File: config.mk
export PLATFORM = asap7
export DESIGN_NAME = pipe_exe_stage
export DESIGN_NICKNAME = d
export VERILOG_FILES = /design/src/rtl/pipe_pkg.sv /design/src/rtl/pipe_muldiv.sv /design/src/rtl/pipe_exe_stage.sv
export SDC_FILE = /design/constraint.sdc
export NUM_CORES = 1
export LEC_CHECK = 0
export ABC_AREA = 1
export BUFFER_PORTS_ARGS = -buffer_cell BUFx2_ASAP7_75t_R
export CORE_MARGIN = 1
export CORE_UTILIZATION = 30
export CORNER = BC
export CTS_CLUSTER_DIAMETER = 30
export CTS_CLUSTER_SIZE = 20
export DETAILED_ROUTE_END_ITERATION = 10
export PLACE_DENSITY = 0.56
export SYNTH_ARGS = -nofsm -noshare
export SYNTH_HDL_FRONTEND = slang
export SYNTH_HIERARCHICAL = 1
export SYNTH_MINIMUM_KEEP_SIZE = 0
export SYNTH_SLANG_ARGS = --single-unit
File: constraint.sdc
# times in ps, capacitances in fF
create_clock -name clock -period 1820 [get_ports clock]
set_input_delay 364 -clock clock [delete_from_list [all_inputs] [get_ports clock]]
set_output_delay 364 -clock clock [all_outputs]
set_load 5 [all_outputs]
File: src/rtl/pipe_pkg.sv
// Shared encodings for the execute stage: ALU op codes, mul/div and mfhi/mflo
// selects, engine states and the datapath width.
package pipe_pkg;

    localparam int unsigned WIDTH = 32;

    // ALU op decoded on ealuc[2:0]; ealuc[3] only separates srl from sra.
    localparam logic [2:0] ALU_ADD = 3'b000;
    localparam logic [2:0] ALU_SUB = 3'b100;
    localparam logic [2:0] ALU_AND = 3'b001;
    localparam logic [2:0] ALU_OR  = 3'b101;
    localparam logic [2:0] ALU_XOR = 3'b010;
    localparam logic [2:0] ALU_LUI = 3'b110;
    localparam logic [2:0] ALU_SLL = 3'b011;
    localparam logic [2:0] ALU_SRX = 3'b111;

    typedef enum logic [1:0] {MD_NONE, MD_MULT, MD_DIV, MD_RSVD} muldiv_e;
    typedef enum logic [1:0] {MF_ALU, MF_HI, MF_LO, MF_RSVD} mfhilo_e;
    typedef enum logic [1:0] {ST_IDLE, ST_BUSY, ST_DONE} md_state_e;

    function automatic logic [WIDTH-1:0] mag(input logic [WIDTH-1:0] v);
        return v[WIDTH-1] ? -v : v;
    endfunction

endpackage

File: src/rtl/pipe_muldiv.sv
// Iterative 32-cycle signed multiply / divide engine owning HI and LO.
// Divide support is built only when PIPE_EXE_DIV_EN is defined.
module pipe_muldiv import pipe_pkg::*; (
    input  logic             clock,
    input  logic             resetn,
    input  logic             bubble_i,
    input  logic [1:0]       muldiv_i,
    input  logic [WIDTH-1:0] a_i,
    input  logic [WIDTH-1:0] b_i,
    output logic [WIDTH-1:0] hi_o,
    output logic [WIDTH-1:0] lo_o,
    output logic             stall_o,
    output logic             busy_o
);
    md_state_e        state_q;
    logic [4:0]       cnt_q;
    logic [WIDTH-1:0] a_q, hi_q, lo_q;
    logic             neg_q;
    logic [63:0]      prod_q;
    muldiv_e          op;
    logic             go, go_div;
    logic [WIDTH-1:0] md, hi_d, lo_d;
    logic [32:0]      sum;
    logic [63:0]      mul_nxt, mul_res, step;
`ifdef PIPE_EXE_DIV_EN
    logic             div_q;
    logic [WIDTH-1:0] b_q, quo, rem;
    logic [32:0]      trial;
    logic [63:0]      div_nxt;
`endif

    assign op = muldiv_e'(muldiv_i);

    // prod_q holds {acc, multiplier} for mult and {remainder, quotient} for div,
    // both on magnitudes; signs are applied once on the final iteration.
    always_comb begin
        go_div = 1'b0;
`ifdef PIPE_EXE_DIV_EN
        go_div = (op == MD_DIV);
`endif
        go      = resetn && !bubble_i && ((op == MD_MULT) || go_div);
        md      = mag(a_q);
`ifdef PIPE_EXE_DIV_EN
        if (div_q) md = mag(b_q);
`endif
        sum     = {1'b0, prod_q[63:32]} + {1'b0, md};
        mul_nxt = prod_q[0] ? {sum, prod_q[31:1]} : {1'b0, prod_q[63:1]};
        mul_res = neg_q ? -mul_nxt : mul_nxt;
        step    = mul_nxt;
        hi_d    = mul_res[63:32];
        lo_d    = mul_res[31:0];
`ifdef PIPE_EXE_DIV_EN
        trial   = prod_q[63:31] - {1'b0, md};
        div_nxt = trial[32] ? {prod_q[62:0], 1'b0} : {trial[31:0], prod_q[30:0], 1'b1};
        quo     = div_nxt[31:0];
        rem     = div_nxt[63:32];
        if (div_q) begin
            step = div_nxt;
            if (b_q == '0) begin
                hi_d = a_q;
                lo_d = '1;
            end else begin
                hi_d = a_q[WIDTH-1] ? -rem : rem;
                lo_d = neg_q ? -quo : quo;
            end
        end
`endif
    end

    always_ff @(posedge clock or negedge resetn) begin
        if (!resetn) begin
            state_q <= ST_IDLE;
            cnt_q   <= '0;
            a_q     <= '0;
            neg_q   <= 1'b0;
            prod_q  <= '0;
            hi_q    <= '0;
            lo_q    <= '0;
`ifdef PIPE_EXE_DIV_EN
            div_q   <= 1'b0;
            b_q     <= '0;
`endif
        end else begin
            case (state_q)
                ST_IDLE: if (go) begin
                    state_q <= ST_BUSY;
                    cnt_q   <= '0;
                    a_q     <= a_i;
                    neg_q   <= a_i[WIDTH-1] ^ b_i[WIDTH-1];
                    prod_q  <= {32'b0, mag(b_i)};
`ifdef PIPE_EXE_DIV_EN
                    b_q     <= b_i;
                    div_q   <= go_div;
                    if (go_div) prod_q <= {32'b0, mag(a_i)};
`endif
                end
                ST_BUSY: begin
                    prod_q <= step;
                    cnt_q  <= cnt_q + 5'd1;
                    if (cnt_q == 5'd31) begin
                        state_q <= ST_DONE;
                        hi_q    <= hi_d;
                        lo_q    <= lo_d;
                    end
                end
                default: state_q <= ST_IDLE;
            endcase
        end
    end

    assign stall_o = ((state_q == ST_IDLE) && go) || (state_q == ST_BUSY);
    assign busy_o  = (state_q != ST_IDLE);
    assign hi_o    = hi_q;
    assign lo_o    = lo_q;

endmodule

File: src/rtl/pipe_exe_stage.sv
// Execute stage: operand select, combinational ALU, result mux and the
// iterative mul/div engine. Define PIPE_EXE_DIV_EN to enable signed divide.
module pipe_exe_stage import pipe_pkg::*; (
    input  logic             clock,
    input  logic             resetn,
    input  logic             ebubble,
    input  logic [WIDTH-1:0] ea,
    input  logic [WIDTH-1:0] eb,
    input  logic [WIDTH-1:0] eimm,
    input  logic [WIDTH-1:0] esa,
    input  logic [WIDTH-1:0] epc4,
    input  logic [3:0]       ealuc,
    input  logic             ealuimm,
    input  logic             eshift,
    input  logic             ejal,
    input  logic [1:0]       emuldiv,
    input  logic [1:0]       emfhilo,
    output logic [WIDTH-1:0] ealu,
    output logic             estall,
    output logic             ebusy
);
    logic [WIDTH-1:0] opa, opb, alu_r, hi, lo;
    logic signed [WIDTH-1:0] opb_s;
    mfhilo_e mf;

    pipe_muldiv u_muldiv (
        .clock    (clock),
        .resetn   (resetn),
        .bubble_i (ebubble),
        .muldiv_i (emuldiv),
        .a_i      (ea),
        .b_i      (eb),
        .hi_o     (hi),
        .lo_o     (lo),
        .stall_o  (estall),
        .busy_o   (ebusy)
    );

    assign opa   = eshift ? esa : ea;
    assign opb   = ealuimm ? eimm : eb;
    assign opb_s = opb;
    assign mf    = mfhilo_e'(emfhilo);

    always_comb begin
        alu_r = '0;
        case (ealuc[2:0])
            ALU_ADD: alu_r = opa + opb;
            ALU_SUB: alu_r = opa - opb;
            ALU_AND: alu_r = opa & opb;
            ALU_OR:  alu_r = opa | opb;
            ALU_XOR: alu_r = opa ^ opb;
            ALU_LUI: alu_r = opb << 16;
            ALU_SLL: alu_r = opb << opa[4:0];
            ALU_SRX: alu_r = ealuc[3] ? WIDTH'(opb_s >>> opa[4:0]) : (opb >> opa[4:0]);
            default: alu_r = '0;
        endcase
    end

    always_comb begin
        if (ejal)             ealu = epc4 + 32'd4;
        else if (mf == MF_HI) ealu = hi;
        else if (mf == MF_LO) ealu = lo;
        else                  ealu = alu_r;
    end

endmodule

File: asap7_excerpts/config.mk
# Excerpt of asap7/config.mk
# The design's config.mk overrides what is set with ?=.
export DONT_USE_CELLS          = *x1p*_ASAP7* *xp*_ASAP7*
export DONT_USE_CELLS          += SDF* ICG*
export IO_PLACER_H             ?= M4
export IO_PLACER_V             ?= M5
export PLACE_DENSITY ?= 0.60
export MIN_ROUTING_LAYER       ?= M2
export MIN_CLK_ROUTING_LAYER   ?= M4
export MAX_ROUTING_LAYER       ?= M7
File: asap7_excerpts/tech.lef
# Excerpt of asap7/lef/asap7_tech_1x_201209.lef
LAYER M2
  TYPE ROUTING ;
  DIRECTION HORIZONTAL ;
  WIDTH 0.018 ;
  PITCH 0.045 0.036 ;
END M2
LAYER M3
  TYPE ROUTING ;
  DIRECTION VERTICAL ;
  PITCH 0.036 ;
  WIDTH 0.018 ;
END M3
LAYER M4
  TYPE ROUTING ;
  DIRECTION HORIZONTAL ;
  PITCH 0.048 ;
  WIDTH 0.024 ;
END M4
LAYER M5
  TYPE ROUTING ;
  DIRECTION VERTICAL ;
  PITCH 0.048 ;
  WIDTH 0.024 ;
END M5
LAYER M6
  TYPE ROUTING ;
  DIRECTION HORIZONTAL ;
  PITCH 0.064 ;
  WIDTH 0.032 ;
END M6
LAYER M7
  TYPE ROUTING ;
  DIRECTION VERTICAL ;
  PITCH 0.064 ;
  WIDTH 0.032 ;
  TYPE ROUTING ;
  DIRECTION VERTICAL ;
END M7
# Excerpt of asap7/lef/asap7sc7p5t_28_R_1x_220121a.lef
SITE asap7sc7p5t
  CLASS CORE ;
  SIZE 0.054 BY 0.270 ;
END asap7sc7p5t
File: asap7_excerpts/setRC.tcl
# Excerpt of asap7/setRC.tcl
# Resistance in kohm and capacitance in fF, per um of wire. Final timing uses extracted values instead.
set_layer_rc -layer M2 -resistance 4.62311E-02 -capacitance 1.84542E-01
set_layer_rc -layer M3 -resistance 3.63251E-02 -capacitance 1.53955E-01
set_layer_rc -layer M4 -resistance 2.03083E-02 -capacitance 1.89434E-01
set_layer_rc -layer M5 -resistance 1.93005E-02 -capacitance 1.71593E-01
set_layer_rc -layer M6 -resistance 1.18619E-02 -capacitance 1.76146E-01
set_layer_rc -layer M7 -resistance 1.25311E-02 -capacitance 1.47030E-01
set_wire_rc -signal -resistance 3.23151E-02 -capacitance 1.73323E-01
set_wire_rc -clock -resistance 5.13971E-02 -capacitance 1.44549E-01
File: asap7_excerpts/cells.lib
/* Excerpt of the cell library that the flow read, with its values unchanged. It holds, for a
   selection of cell families, the type with the most instances after synthesis of run 1. It also
   covers part of the worst setup path after layout of run 1. Some of that path's arcs have their
   delay table, with only the index points near the path's slews and loads. All files have the units
   and conditions of the first. Everything else is left out. */
/* asap7/lib/NLDM/asap7sc7p5t_AO_RVT_FF_nldm_211120.lib.gz */
library (asap7sc7p5t_AO_RVT_FF_nldm_211120) {
  delay_model : table_lookup;
  capacitive_load_unit (1,ff);
  leakage_power_unit : "1pW";
  time_unit : "1ps";
  voltage_unit : "1V";
  nom_temperature : 0;
  nom_voltage : 0.77;
  operating_conditions (PVT_0P77V_0C) {
    process : 1;
    temperature : 0;
    voltage : 0.77;
  }
  lu_table_template (delay_template_7x7_x1) {
    variable_1 : input_net_transition;
    variable_2 : total_output_net_capacitance;
  }
  cell (AO21x1_ASAP7_75t_R) {
    area : 0.08748;
    leakage_power () {
      value : 82.0151;
    }
    pin (Y) {
      direction : output;
      function : "(A1 * A2) + (B)";
    }
    pin (A1) {
      direction : input;
      capacitance : 0.620008;
    }
    pin (A2) {
      direction : input;
      capacitance : 0.634173;
    }
    pin (B) {
      direction : input;
      capacitance : 0.634463;
    }
  }
  cell (AOI21x1_ASAP7_75t_R) {
    area : 0.11664;
    pin (Y) {
      direction : output;
      function : "(!A1 * !B) + (!A2 * !B)";
      timing () {
        related_pin : "A2";
        timing_sense : negative_unate;
        timing_type : combinational;
        cell_rise (delay_template_7x7_x1) {
          index_1 ("10, 20, 40");
          index_2 ("0.36, 0.72, 1.44, 2.88, 5.76, 11.52");
          values ( \
            "7.76555, 8.77546, 10.6628, 14.3608, 21.6687, 36.3202", \
            "9.39493, 10.5845, 12.7651, 16.7629, 24.143, 38.7732", \
            "11.7534, 13.1869, 15.8286, 20.4805, 28.7235, 43.594" \
          );
        }
      }
    }
    pin (A1) {
      direction : input;
      capacitance : 1.23979;
    }
    pin (A2) {
      direction : input;
      capacitance : 1.08977;
    }
    pin (B) {
      direction : input;
      capacitance : 1.24162;
    }
  }
}
/* asap7/lib/NLDM/asap7sc7p5t_INVBUF_RVT_FF_nldm_220122.lib.gz */
library (asap7sc7p5t_INVBUF_RVT_FF_nldm_211120) {
  lu_table_template (delay_template_7x7_x1) {
    variable_1 : input_net_transition;
    variable_2 : total_output_net_capacitance;
  }
  cell (BUFx3_ASAP7_75t_R) {
    area : 0.08748;
    pin (Y) {
      direction : output;
      function : "A";
      timing () {
        related_pin : "A";
        timing_sense : positive_unate;
        timing_type : combinational;
        cell_fall (delay_template_7x7_x1) {
          index_1 ("5, 10, 20, 40, 80, 160");
          index_2 ("46.08, 92.16");
          values ( \
            "48.2728, 83.9723", \
            "49.9048, 85.5989", \
            "52.977, 88.6855", \
            "57.9568, 93.6266", \
            "64.9496, 100.498", \
            "74.5096, 110.114" \
          );
        }
      }
    }
    pin (A) {
      direction : input;
      capacitance : 0.693513;
    }
  }
  cell (INVx1_ASAP7_75t_R) {
    area : 0.04374;
    leakage_power () {
      value : 32.6162;
    }
    pin (Y) {
      direction : output;
      function : "!A";
      timing () {
        related_pin : "A";
        timing_sense : negative_unate;
        timing_type : combinational;
        cell_fall (delay_template_7x7_x1) {
          index_1 ("20, 40");
          index_2 ("0.72, 1.44, 2.88");
          values ( \
            "7.4414, 10.1602, 14.3589", \
            "9.35102, 13.0167, 18.6943" \
          );
        }
      }
    }
    pin (A) {
      direction : input;
      capacitance : 0.683716;
    }
  }
}
/* asap7/lib/NLDM/asap7sc7p5t_OA_RVT_FF_nldm_211120.lib.gz */
library (asap7sc7p5t_OA_RVT_FF_nldm_211120) {
  lu_table_template (delay_template_7x7_x1) {
    variable_1 : input_net_transition;
    variable_2 : total_output_net_capacitance;
  }
  cell (OAI21x1_ASAP7_75t_R) {
    area : 0.11664;
    pin (Y) {
      direction : output;
      function : "(!A1 * !A2) + (!B)";
      timing () {
        related_pin : "A2";
        timing_sense : negative_unate;
        timing_type : combinational;
        cell_rise (delay_template_7x7_x1) {
          index_1 ("10, 20");
          index_2 ("0.72, 1.44, 2.88");
          values ( \
            "8.79694, 10.7015, 14.4116", \
            "10.6223, 12.7978, 16.8088" \
          );
        }
      }
    }
    pin (A1) {
      direction : input;
      capacitance : 1.23921;
    }
    pin (A2) {
      direction : input;
      capacitance : 1.07892;
    }
    pin (B) {
      direction : input;
      capacitance : 1.37889;
    }
  }
}
/* asap7/lib/NLDM/asap7sc7p5t_SIMPLE_RVT_FF_nldm_211120.lib.gz */
library (asap7sc7p5t_SIMPLE_RVT_FF_nldm_250407) {
  lu_table_template (delay_template_7x7) {
    variable_1 : input_net_transition;
    variable_2 : total_output_net_capacitance;
  }
  cell (NAND2x1_ASAP7_75t_R) {
    area : 0.08748;
    cell_leakage_power : 73.0228;
    leakage_power () {
      value : 73.0228;
    }
    pin (Y) {
      direction : output;
      function : "(!A) + (!B)";
    }
    pin (A) {
      direction : input;
      capacitance : 1.07898;
    }
    pin (B) {
      direction : input;
      capacitance : 1.08055;
    }
  }
  cell (NAND2x2_ASAP7_75t_R) {
    area : 0.1458;
    pin (Y) {
      direction : output;
      function : "(!A) + (!B)";
      timing () {
        related_pin : "B";
        timing_sense : negative_unate;
        timing_type : combinational;
        cell_rise (delay_template_7x7) {
          index_1 ("20, 40, 80, 160");
          index_2 ("2.88, 5.76, 11.52");
          values ( \
            "12.9648, 17.418, 25.23", \
            "17.103, 22.9483, 32.1045", \
            "23.1983, 30.8732, 42.9056", \
            "32.2279, 42.4121, 58.3301" \
          );
        }
      }
    }
    pin (A) {
      direction : input;
      capacitance : 2.09909;
    }
    pin (B) {
      direction : input;
      capacitance : 2.22176;
    }
  }
  cell (NOR2x1_ASAP7_75t_R) {
    area : 0.08748;
    cell_leakage_power : 45.8729;
    leakage_power () {
      value : 45.8729;
    }
    pin (Y) {
      direction : output;
      function : "(!A * !B)";
    }
    pin (A) {
      direction : input;
      capacitance : 1.08944;
    }
    pin (B) {
      direction : input;
      capacitance : 1.10419;
    }
  }
  cell (NOR2x2_ASAP7_75t_R) {
    area : 0.1458;
    pin (Y) {
      direction : output;
      function : "(!A * !B)";
      timing () {
        related_pin : "B";
        timing_sense : negative_unate;
        timing_type : combinational;
        cell_fall (delay_template_7x7) {
          index_1 ("10, 20, 40");
          index_2 ("1.44, 2.88, 5.76");
          values ( \
            "7.20706, 9.18673, 12.7118", \
            "8.93499, 11.553, 15.7468", \
            "11.2469, 14.6501, 20.1329" \
          );
        }
      }
    }
    pin (A) {
      direction : input;
      capacitance : 2.10831;
    }
    pin (B) {
      direction : input;
      capacitance : 2.22658;
    }
  }
}
; ---- The excerpt's cells in the synthesized netlist of run 1
[synth_cell_usage]
columns = lib_cell, n, area_um2
row1 = INVx1, 575, 25.150
row2 = NOR2x1, 574, 50.214
row3 = NAND2x1, 566, 49.514
row4 = AO21x1, 389, 34.030
row5 = OAI21x1, 339, 39.541
row6 = AOI21x1, 278, 32.426
row7 = NAND2x2, 30, 4.374
row8 = NOR2x2, 25, 3.645
row9 = BUFx3, 6, 0.525
row10 = types not in the excerpt (35), 1316, 194.541
row11 = total, 4098, 433.959

; ---- Cell delays on the worst setup path of the routed design of run 1
; With extracted wires. A load is pins plus wire; the timer also models wire resistance, so a delay can differ from the table's value at that load.
[layout_launch]
path_kind = input -> output
port_arrival_ps = 364.0
[layout_arcs]
columns = lib_cell, pins, edge_in_out, input_wire_delay_ps, input_slew_ps, load_fF, arc_delay_ps
row1 = BUFx3, A to Y, fall to fall, 0.2, 0.7, 52.16, 40.6
row2 = BUFx3, A to Y, fall to fall, 17.7, 113.7, 56.33, 62.7
row3 = OAI21x1, A1 to Y, fall to rise, 21.1, 126.5, 16.10, 80.3
row4 = NOR2x1, A to Y, rise to fall, 3.0, 125.2, 2.39, 30.8
row5 = NAND2x1, B to Y, fall to rise, 0.2, 36.8, 2.20, 19.2
row6 = INVx1, A to Y, rise to fall, 0.2, 24.6, 1.14, 9.6
row7 = AOI21x1, A2 to Y, fall to rise, 0.1, 11.6, 5.55, 21.2
row8 = INVx2, A to Y, rise to fall, 0.7, 54.7, 3.75, 15.7
row9 = NAND2x1, A to Y, fall to rise, 0.1, 21.0, 3.94, 21.8
row10 = OAI21x1, A2 to Y, rise to fall, 0.2, 39.5, 3.00, 16.3
row11 = AOI21x1, A1 to Y, fall to rise, 0.3, 34.7, 2.66, 17.9
row12 = NOR2x1, A to Y, rise to fall, 0.2, 25.4, 6.53, 26.4
row13 = NAND2x2, B to Y, fall to rise, 1.0, 40.7, 5.04, 21.3
row14 = NOR2x2, B to Y, rise to fall, 0.7, 26.6, 3.52, 13.5
row15 = NAND2x1, A to Y, fall to rise, 0.1, 15.8, 2.62, 16.5
row16 = NOR2x1, A to Y, rise to fall, 0.3, 21.9, 1.18, 12.5
row17 = NOR2x1, B to Y, fall to rise, 0.1, 13.3, 2.25, 12.5
row18 = NAND2x1, B to Y, rise to fall, 0.2, 17.8, 1.11, 8.5
row19 = OAI21x1, A2 to Y, fall to rise, 0.1, 10.7, 1.15, 10.1
row20 = OAI21x1, A2 to Y, rise to fall, 0.1, 23.9, 1.41, 10.5
row21 = AOI21x1, A2 to Y, fall to rise, 0.2, 16.0, 1.17, 11.1
row22 = OAI21x1, A2 to Y, rise to fall, 0.1, 36.8, 0.97, 10.6
row23 = BUFx2, A to Y, fall to fall, 0.2, 14.7, 5.13, 21.4
[layout_path_end]
arrival_ps = 922.1
t_required_ps = 1456.0
path_slack_ps = 533.9

==> flow_metrics.tcl, run 1 <==
set metrics [dict create \
    post_cts_resized 0 \
    coreArea_um2 1430 \
    drive_above_1_share_pct 19.0 \
    clock_latency_ps 67 \
    slew_headroom_pct 10.6 \
    synth_cells 4098 \
    synth_flop_cell "DFFASRHQNx1" \
    fillerInstances 7380 \
    path_max_fanout 48 \
    worst_pin_slew_ps 286 \
    path_class "in -> out" \
    hold_violations 0 \
    crit_arrival_ps 922 \
    via_count 37800 \
    syn_avg_cell_area_um2 0.106 \
    syn_to_final_growth_pct 6.31 \
    grt_max_degree 94 \
    drtIter0Drc 782 \
    place.gp.congestion 0.648 \
    tritoncts "built" \
    maxSlewViolCount 0 \
    tns_ps 0 \
    overflow 0 \
    ys_warn_count 33 \
    outcome "complete, no violations" \
    root_buffer "BUFx8" \
    synth_top_cell_area_share_pct 14.7 \
    firstDrtPassIters 5 \
    synth.area.top_cells "DFFASRHQNx1 15%, NOR2x1 12%, NAND2x1 11%" \
    clk_pin_slew_ps 10 \
    startpoint_type "primary input" \
    wl_per_cell_um 3.35 \
    post-synth-top-count-cell "INVx1" \
    syn_area_um2 434 \
    peakVddDrop_uv 1330 \
    power_density_nw_per_um2 3630 \
    fin_crit_ps 1286 \
    timing.final.crit_share_pct 70.7 \
    crit_chain "BUFx3, BUFx3, OAI21x1, NOR2x1, NAND2x1, INVx1, AOI21x1, INVx2, NAND2x1, OAI21x1, AOI21x1, NOR2x1, NAND2x2, NOR2x2, NAND2x1, NOR2x1, NOR2x1, NAND2x1, OAI21x1, OAI21x1, AOI21x1, OAI21x1, BUFx2" \
    slowest_delay_ps 80 \
    rows 140 \
    clock_sinks 168 \
    htreeDepth 4 \
    die_h_um 40.0 \
    totalWireLength_mm 15.7 \
    grt_pass1_vias 32000 \
    grt_first_pass_wirelength_mm 21.7 \
    ys_types 44 \
    synth_top_cells_by_count "575 x INVx1, 574 x NOR2x1, 566 x NAND2x1, 389 x AO21x1, 339 x OAI21x1" \
    ant_nets 0 \
    fin_skew_ps 9.58 \
    finalSetupViolCount 0 \
    crit_slowest_cell "OAI21x1" \
    io_pins 208 \
    holdWs_ps 47.0 \
    fp.dieW_um 40.0 \
    cts_buffers 17 \
    portBuffers 207 \
    fin_util_pct 32.2 \
    rsz0062_at_grt "false" \
    p_leak_nw 264 \
    end_kind "output port" \
    max_cap_violations 0 \
    die_area_um2 1600 \
    nets 4507 \
    track_usage_pct 11.5 \
    seq_area_frac_synth_pct 14.7 \
    cts_hold_buf 0 \
    power.total_w 0.00167 \
    initial_core_util_pct 30.2 \
    hold_class "reg -> reg" \
    synth-async-reset-ratio_pct 100 \
    synth_top_area_cell "DFFASRHQNx1" \
    path_common_cell "OAI21x1" \
    dp_hpwl_mm 13.3 \
    ctsLongestPathBuffers 2 \
    vias_per_cell 8.05 \
    synth_seq_cells 168 \
    cts_setup_buffers 0 \
    fmax_ghz 0.778 \
    num_antenna_cells 0 \
    remaining_drc_errors 0 \
    worstPathRequired_ps 1456 \
]
-- metal layers --
layer / vias up / GRT usage (%) / wire (um)
M1: 13800 / - / -
M2: 21000 / 27.2 / 5950
M3: 2717 / 20.8 / 6880
M4: 238 / 6.43 / 2500
M5: 13 / 1.80 / 350
M6: 0 / 0.281 / 48
M7: - / 0 / 0
-- stage by stage --
stage	instances	area (um^2)	worst slack, ps
floorplan	4265	441	696
global placement	4661	454	554
detailed placement	4661	454	551
CTS	4693	461	551
global route	4693	461	517
finish	4693	461	534
-- final cells by class --
class,count,area [um^2],area share [%]
Multi-Input combinational cell,3158,330,71.4
Tie cell,168,7.35,1.59
Sequential cell,168,63.7,13.8
Inverter,585,25.8,5.58
Tap cell,351,10.2,2.22
Timing Repair Buffer,231,17.3,3.76
Clock buffer,25,6.78,1.47
Clock inverter,7,0.627,0.136
-- critical path: cells and delay by family --
kind	cells	cell delay, ps
AOI/OAI and AO/OA	8	178
buffers and inverters	5	150
and+or+nand+nor	10	183
-- report_power, final --
group | total [W] | switching (W) | internal (W)
sequential | 0.000217 | 0.0000545 | 0.000163
clock | 0.000175 | 0.0000662 | 0.000109
combinational | 0.00128 | 0.000782 | 0.000500
total | 0.00167 | 0.000902 | 0.000771
-- worst paths after layout --
check	endpoint	slack, ps	from	cells past startpoint
max	ealu[30]	534	ealuimm	23
min	u_muldiv/cnt_q[4]$_DFFE_PN0P_	47	u_muldiv/cnt_q[4]$_DFFE_PN0P_	1
max reg2reg	u_muldiv/hi_o[31]$_DFFE_PN0P_	1152	u_muldiv/a_q[31]$_DFFE_PN0P_	23
min reg2reg	u_muldiv/cnt_q[4]$_DFFE_PN0P_	47	u_muldiv/cnt_q[4]$_DFFE_PN0P_	1
max in group asynchronous	u_muldiv/lo_o[1]$_DFFE_PN0P_	1315	resetn	3
min in group asynchronous	u_muldiv/a_q[24]$_DFFE_PN0P_	301	resetn	1
-- registers in the layout, indices dropped and copies added, names as in the netlist --
register,count
u_muldiv/neg_q,1
u_muldiv/a_q,32
u_muldiv/prod_q,64
u_muldiv/state_q,2
u_muldiv/cnt_q,5
u_muldiv/lo_o,32
u_muldiv/hi_o,32
-- cell families after synthesis --
kind of cell	Yosys count	synth area share [%]
simple gates	1678	36.6
compound gates	1299	32.6
buf+inv	771	9.38
xor+xnor	172	6.37
flops	168	14.7
fa+ha+maj	9	0.339
other cells	1	0.0101
-- cell usage in the layout (no fill, tap or decap), types with 16 or more instances in the layout --
cell	count
NOR3x1	42
NOR2x2	25
NAND2x2	30
AO32x1	58
OAI21x1	339
AOI21x1	278
XNOR2x2	22
BUFx2	206
TIEHIx1	168
AND4x1	22
AOI22x1	17
AO21x1	389
AND2x2	150
XOR2x2	145
OA21x2	134
INVx1	573
OR4x1	21
AO221x1	34
NOR2x1	574
DFFASRHQNx1	168
BUFx3	24
NAND2x1	566
OR2x2	21
NAND3x1	64
BUFx16f	16
AND3x1	140
(Power assumes the default switching activity.)
==> run 2, diff against run 1 <==
- ABC_AREA: 1 -> 0
- PLACE_DENSITY: 0.56 -> 0.57
- clock period: 1820 -> 1340 ps (I/O delays scaled with it)
==> run 2 against run 1 <==
The flow now finishes with violations (max-slew violations). First-iteration DRC count up 38%. Routed wire length down 13%. Critical path depth down 5.
==> flow_metrics.tcl, run 2 <==
set metrics [dict create \
    outcome "finished with violations" \
    violations "max-slew violations" \
    p_comb_share_pct 74.1 \
    cts_hold_buf 0 \
    wl_per_cell_um 3.59 \
    syn_avg_cell_area_um2 0.117 \
    grt_max_degree 89 \
    final_cell_area_um2 410 \
    vias_per_cell 8.93 \
    slew_headroom_pct -1.72 \
    swShare_pct 46.3 \
    crit_slowest_cell "INVx2" \
    post_cts_resized 0 \
    clock_latency_ps 74 \
    ys_types 53 \
    final_cell_mix "476 x AO21x1, 313 x AND2x2, 206 x BUFx2" \
    worstReg2RegStart "u_muldiv/a_q[4]$_DFFE_PN0P_" \
    place.gp.congestion 0.666 \
    fin_crit_ps 1107 \
    crit_end "ealu[31]" \
    final_common_cell "AO21x1" \
    clockPowerShare_pct 10.3 \
    syn_to_final_growth_pct 5.80 \
    synth.area.top_cells "DFFASRHQNx1 16%, AO21x1 11%, XNOR2x2 8.0%" \
    dp_hpwl_mm 11.0 \
    rows 132 \
    max_cap_violations 0 \
    grt_first_pass_wirelength_mm 18.9 \
    path_common_cell "AO21x1" \
    hold_violations 0 \
    synth_top_area_cell "DFFASRHQNx1" \
    worstRegToRegCells 20 \
    fp.dieW_um 37.9 \
    firstDrtPassIters 4 \
    peakVddDrop_uv 2470 \
    finalSetupViolCount 0 \
    holdWs_ps 46.2 \
    nets 3623 \
    largest_register "u_muldiv/prod_q" \
    clk_pin_slew_ps 11 \
    syn_area_um2 387 \
    cts_buffers 17 \
    seq_power_share_pct 15.6 \
    die_h_um 37.9 \
    end_kind "output port" \
    fin_util_pct 32.1 \
    via_count 33800 \
    remaining_drc_errors 0 \
    synth_top_cell_area_share_pct 16.4 \
    path_max_fanout 57 \
    ys_warn_count 33 \
    htreeDepth 4 \
    seq_area_frac_synth_pct 16.4 \
    num_antenna_cells 0 \
    synth_top_cells_by_count "476 x AO21x1, 313 x AND2x2, 249 x BUFx2, 194 x XNOR2x2" \
    path_class "in -> out" \
    worstPathRequired_ps 1072 \
    root_buffer "BUFx8" \
    largest_reg_flops 64 \
    crit_arrival_ps 840 \
    p_sw_w 0.00107 \
    crit_chain "BUFx2, INVx2, AO21x1, NAND2x1, XNOR2x2, FAx1, FAx1, AO31x2, AO221x1, AO31x2, AO211x2, AO21x1, AO21x1, NAND2x1, NAND3x1, AND4x1, OA31x2, BUFx2" \
    post-synth-top-count-cell "AO21x1" \
    grt_pass1_vias 28100 \
    slowest_delay_ps 89 \
    rsz0062_at_grt "false" \
    p_int_w 0.00124 \
    hold_class "reg -> reg" \
    worst_pin_slew_ps 326 \
    ant_nets 0 \
    fin_skew_ps 16.3 \
    tns_ps 0 \
    clock_sinks 168 \
    timing.final.crit_share_pct 82.6 \
    track_usage_pct 11.0 \
    overflow 0 \
    synth-async-reset-ratio_pct 100 \
    portBuffers 207 \
    io_pins 208 \
    cts_setup_buffers 0 \
    power_density_nw_per_um2 5660 \
    totalWireLength_mm 13.6 \
    timing.rr.end "u_muldiv/hi_o[31]$_DFFE_PN0P_" \
    die_area_um2 1440 \
    startpoint_type "primary input" \
    coreArea_um2 1280 \
    drtIter0Drc 1082 \
    initial_core_util_pct 30.3 \
    maxSlewViolCount 14 \
    cp-startpoint "ealuimm" \
    fmax_ghz 0.903 \
    placed_area_um2 401 \
    tritoncts "built" \
    fillerInstances 6232 \
    synth_cells 3298 \
    r2r_setup_slack_ps 692 \
    synth_flop_cell "DFFASRHQNx1" \
    drive_above_1_share_pct 39.5 \
    synth_seq_cells 168 \
    p_leak_nw 254 \
    ctsLongestPathBuffers 2 \
]
-- run 2: critical path, delay by kind of cell --
kind,cells,cell delay [ps]
AOI/OAI and AO/OA,8,207
xor gates and xnor gates,1,26
adders and majority gates,2,56
buffers and inverters,3,175
and+or+nand+nor,4,76
-- run 2: layout make-up --
class	instances	area (um^2)	share of cell area, %
Clock buffer	21	6.12	1.49
Clock inverter	11	2.06	0.502
Multi-Input combinational cell	2685	296	72.2
Inverter	176	7.76	1.89
Tie cell	168	7.35	1.79
Sequential cell	168	63.7	15.5
Timing Repair Buffer	229	17.2	4.20
Tap cell	331	9.65	2.36
-- run 2: cells by family (layout without fill, tap and decap cells) --
group           after synthesis  in the layout  synth area share [%]
compound gates             1169           1169                  34.1
simple gates               1145           1145                  27.2
buf+inv                     444            437                  7.18
xor+xnor                    303            303                  12.6
flops                       168            168                  16.4
fa+ha+maj                    68             68                  2.38
other cells                   1            168                0.0113
-- run 2: power by group through the flow --
stage / Combinational [W] / Clock [W] / Sequential [W]
floorplan: 0.00157 / 0 / 0.000288
global placement: 0.00169 / 0 / 0.000365
detailed placement: 0.00170 / 0 / 0.000365
CTS: 0.00170 / 0.000240 / 0.000362
global route: 0.00178 / 0.000248 / 0.000368
finish: 0.00172 / 0.000238 / 0.000362
-- run 2: worst min-delay path by stage --
stage	end	slack [ps]	depth (start not counted)	from
floorplan	u_muldiv/prod_q[56]$_DFFE_PN0P_	42	1	u_muldiv/prod_q[56]$_DFFE_PN0P_
global placement	u_muldiv/cnt_q[3]$_DFFE_PN0P_	45	1	u_muldiv/cnt_q[3]$_DFFE_PN0P_
detailed placement	u_muldiv/cnt_q[3]$_DFFE_PN0P_	46	1	u_muldiv/cnt_q[3]$_DFFE_PN0P_
CTS	u_muldiv/cnt_q[3]$_DFFE_PN0P_	46	1	u_muldiv/cnt_q[3]$_DFFE_PN0P_
global route	u_muldiv/prod_q[56]$_DFFE_PN0P_	47	1	u_muldiv/prod_q[56]$_DFFE_PN0P_
finish	u_muldiv/cnt_q[3]$_DFFE_PN0P_	46	1	u_muldiv/cnt_q[3]$_DFFE_PN0P_
-- run 2: per-stage QoR --
stage | power (W) | instances | setup WS, ps
2_1_floorplan | 0.00185 | 3465 | 396
3_3_place_gp | 0.00206 | 3757 | 248
3_5_place_dp | 0.00207 | 3757 | 246
4_1_cts | 0.00231 | 3789 | 245
5_1_grt | 0.00239 | 3789 | 212
6_report | 0.00232 | 3789 | 233
-- run 2: metal layers --
metal / vias to the layer above / routed length, um / track usage [%]
M1: 11900 / - / -
M2: 19100 / 5210 / 26.1
M3: 2522 / 6120 / 20.5
M4: 279 / 1770 / 4.43
M5: 2 / 503 / 2.83
M6: 0 / 5 / 0
M7: - / 0 / 0
==> run 3, diff against run 2 <==
- PLACE_DENSITY: 0.57 -> 0.58
- clock period: 1340 -> 950 ps (I/O delays scaled with it)
==> run 3 against run 2 <==
The flow now finishes without violations. Critical path depth fell by 2. Sequential cell count did not move. Combinational power rose by 40%. Count of clock-buffer cells in the layout did not move. Critical endpoint is now ealu[16]. Largest cell class unchanged.
==> flow_metrics.tcl, run 3 (synthesis results as in run 2) <==
set metrics [dict create \
    preCtsSetupSlack_ps 96.0 \
    ctsLongestPathBuffers 2 \
    largest_register "u_muldiv/prod_q" \
    seq_power_share_pct 15.8 \
    power_density_nw_per_um2 7940 \
    grt_first_pass_wirelength_mm 19.1 \
    path_max_fanout 30 \
    crit_slowest_cell "OR4x1" \
    worst_pin_slew_ps 225 \
    cts_buffers 17 \
    via_count 34200 \
    cts_hold_buf 0 \
    maxSlewViolCount 0 \
    m3WireLength_mm 6.32 \
    p_sw_w 0.00151 \
    startpoint_type "primary input" \
    p_comb_share_pct 74.1 \
    worstPathRequired_ps 760 \
    fin_crit_ps 870 \
    vias_per_cell 9.00 \
    num_antenna_cells 0 \
    fmax_ghz 1.15 \
    remaining_drc_errors 0 \
    portBuffers 207 \
    firstDrtPassIters 4 \
    die_h_um 37.9 \
    track_usage_pct 11.1 \
    syn_to_final_growth_pct 5.91 \
    crit_chain "BUFx2, BUFx6f, NOR3x1, AOI21x1, OR4x1, OAI21x1, XNOR2x2, AND2x2, AND2x2, AND5x1, OR3x1, XOR2x2, AO221x1, AO221x1, OA21x2, BUFx2" \
    clk_pin_slew_ps 11 \
    grt_pass1_vias 28600 \
    fin_ws_ps 80.5 \
    initial_core_util_pct 30.3 \
    clock_sinks 168 \
    swShare_pct 46.4 \
    overflow 0 \
    drive_above_1_share_pct 39.7 \
    largest_reg_flops 64 \
    fillerInstances 6207 \
    htreeDepth 4 \
    rsz0062_at_grt "false" \
    coreArea_um2 1280 \
    drtIter0Drc 970 \
    io_pins 208 \
    path_class "in -> out" \
    finalSetupViolCount 0 \
    place.gp.congestion 0.665 \
    rows 132 \
    grt_max_degree 73 \
    die_area_um2 1440 \
    timing.final.crit_share_pct 91.5 \
    crit_arrival_ps 680 \
    p_int_w 0.00175 \
    final_cell_mix "476 x AO21x1, 313 x AND2x2, 207 x BUFx2" \
    tns_ps 0 \
    hold_violations 0 \
    nets 3637 \
    end_kind "output port" \
    slowest_delay_ps 74 \
    m2Wirelength_mm 5.19 \
    peakVddDrop_uv 3050 \
    tritoncts "built" \
    ant_nets 0 \
    fin_skew_ps 20.1 \
    final_common_cell "AO21x1" \
    post_cts_resized 0 \
    dp_hpwl_mm 11.1 \
    p_leak_nw 255 \
    wl_per_cell_um 3.63 \
    m4_length_mm 1.80 \
    hold_class "reg -> reg" \
    clockPowerShare_pct 10.1 \
    slew_headroom_pct 29.8 \
    max_cap_violations 0 \
    totalWireLength_mm 13.8 \
    root_buffer "BUFx8" \
    clock_latency_ps 79 \
    cts_setup_buffers 0 \
    outcome "complete, no violations" \
    fp.dieW_um 37.9 \
]
run 3: cell types whose count changed in the layout (fill, tap and decap cells not counted), sizes merged:
cell     change
BUF         +14
CKINVDC      -2
INV          +2
run 3: worst paths after layout:
path | start | to | slack [ps] | cells after the start
min in group asynchronous | resetn | u_muldiv/a_q[1]$_DFFE_PN0P_ | 144 | 1
worst max-delay path | ealuimm | ealu[16] | 80 | 16
worst min register to register | u_muldiv/cnt_q[3]$_DFFE_PN0P_ | u_muldiv/cnt_q[3]$_DFFE_PN0P_ | 46 | 1
worst min-delay path | u_muldiv/cnt_q[3]$_DFFE_PN0P_ | u_muldiv/cnt_q[3]$_DFFE_PN0P_ | 46 | 1
max in group asynchronous | resetn | u_muldiv/lo_o[2]$_DFFE_PN0P_ | 650 | 2
worst max register to register | u_muldiv/a_q[4]$_DFFE_PN0P_ | u_muldiv/hi_o[31]$_DFFE_PN0P_ | 312 | 20
run 3: power by group through the flow:
stage,registers [W],clock network (W),logic [W]
after CTS,0.000513,0.000329,0.00239
after floorplan,0.000406,0,0.00221
after global placement,0.000517,0,0.00238
final,0.000515,0.000330,0.00241
after detailed placement,0.000518,0,0.00239
after global routing,0.000523,0.000342,0.00249
run 3: cell type report:
cell class | count | area, um^2 | share of cell area [%]
Multi-Input combinational cell | 2685 | 296 | 72.1
Sequential cell | 168 | 63.7 | 15.5
Timing Repair Buffer | 243 | 18.4 | 4.48
Tap cell | 331 | 9.65 | 2.35
Inverter | 176 | 7.76 | 1.89
Tie cell | 168 | 7.35 | 1.79
Clock buffer | 21 | 6.02 | 1.47
Clock inverter | 11 | 1.44 | 0.352
run 3: critical path: cells and delay by family:
| kind | cells | cell delay [ps] |
|---|---|---|
| compound gates | 5 | 130 |
| simple gates | 6 | 175 |
| xor+xnor | 2 | 66 |
| buf+inv | 3 | 89 |
run 3: through the flow:
stage	instances	instance area, um^2	hold WS (ps)	utilization [%]	power (W)
global placement	3771	403	45.1	31.5	0.00290
CTS	3803	410	45.4	32.1	0.00323
floorplan	3465	394	42.2	-	0.00262
detailed placement	3771	403	45.3	31.5	0.00290
global route	3803	410	46.7	32.1	0.00335
finish	3803	410	45.8	32.1	0.00326
run 3: routing by layer:
| layer | global-route usage [%] | up-vias | share of wire [%] |
|---|---|---|---|
| M7 | 0.131 | - | 0.14 |
| M2 | 25.9 | 19300 | 38 |
| M4 | 4.52 | 306 | 13 |
| M1 | - | 12000 | - |
| M6 | 0.00428 | 2 | 0.11 |
| M5 | 2.57 | 15 | 3.3 |
| M3 | 21.3 | 2652 | 46 |
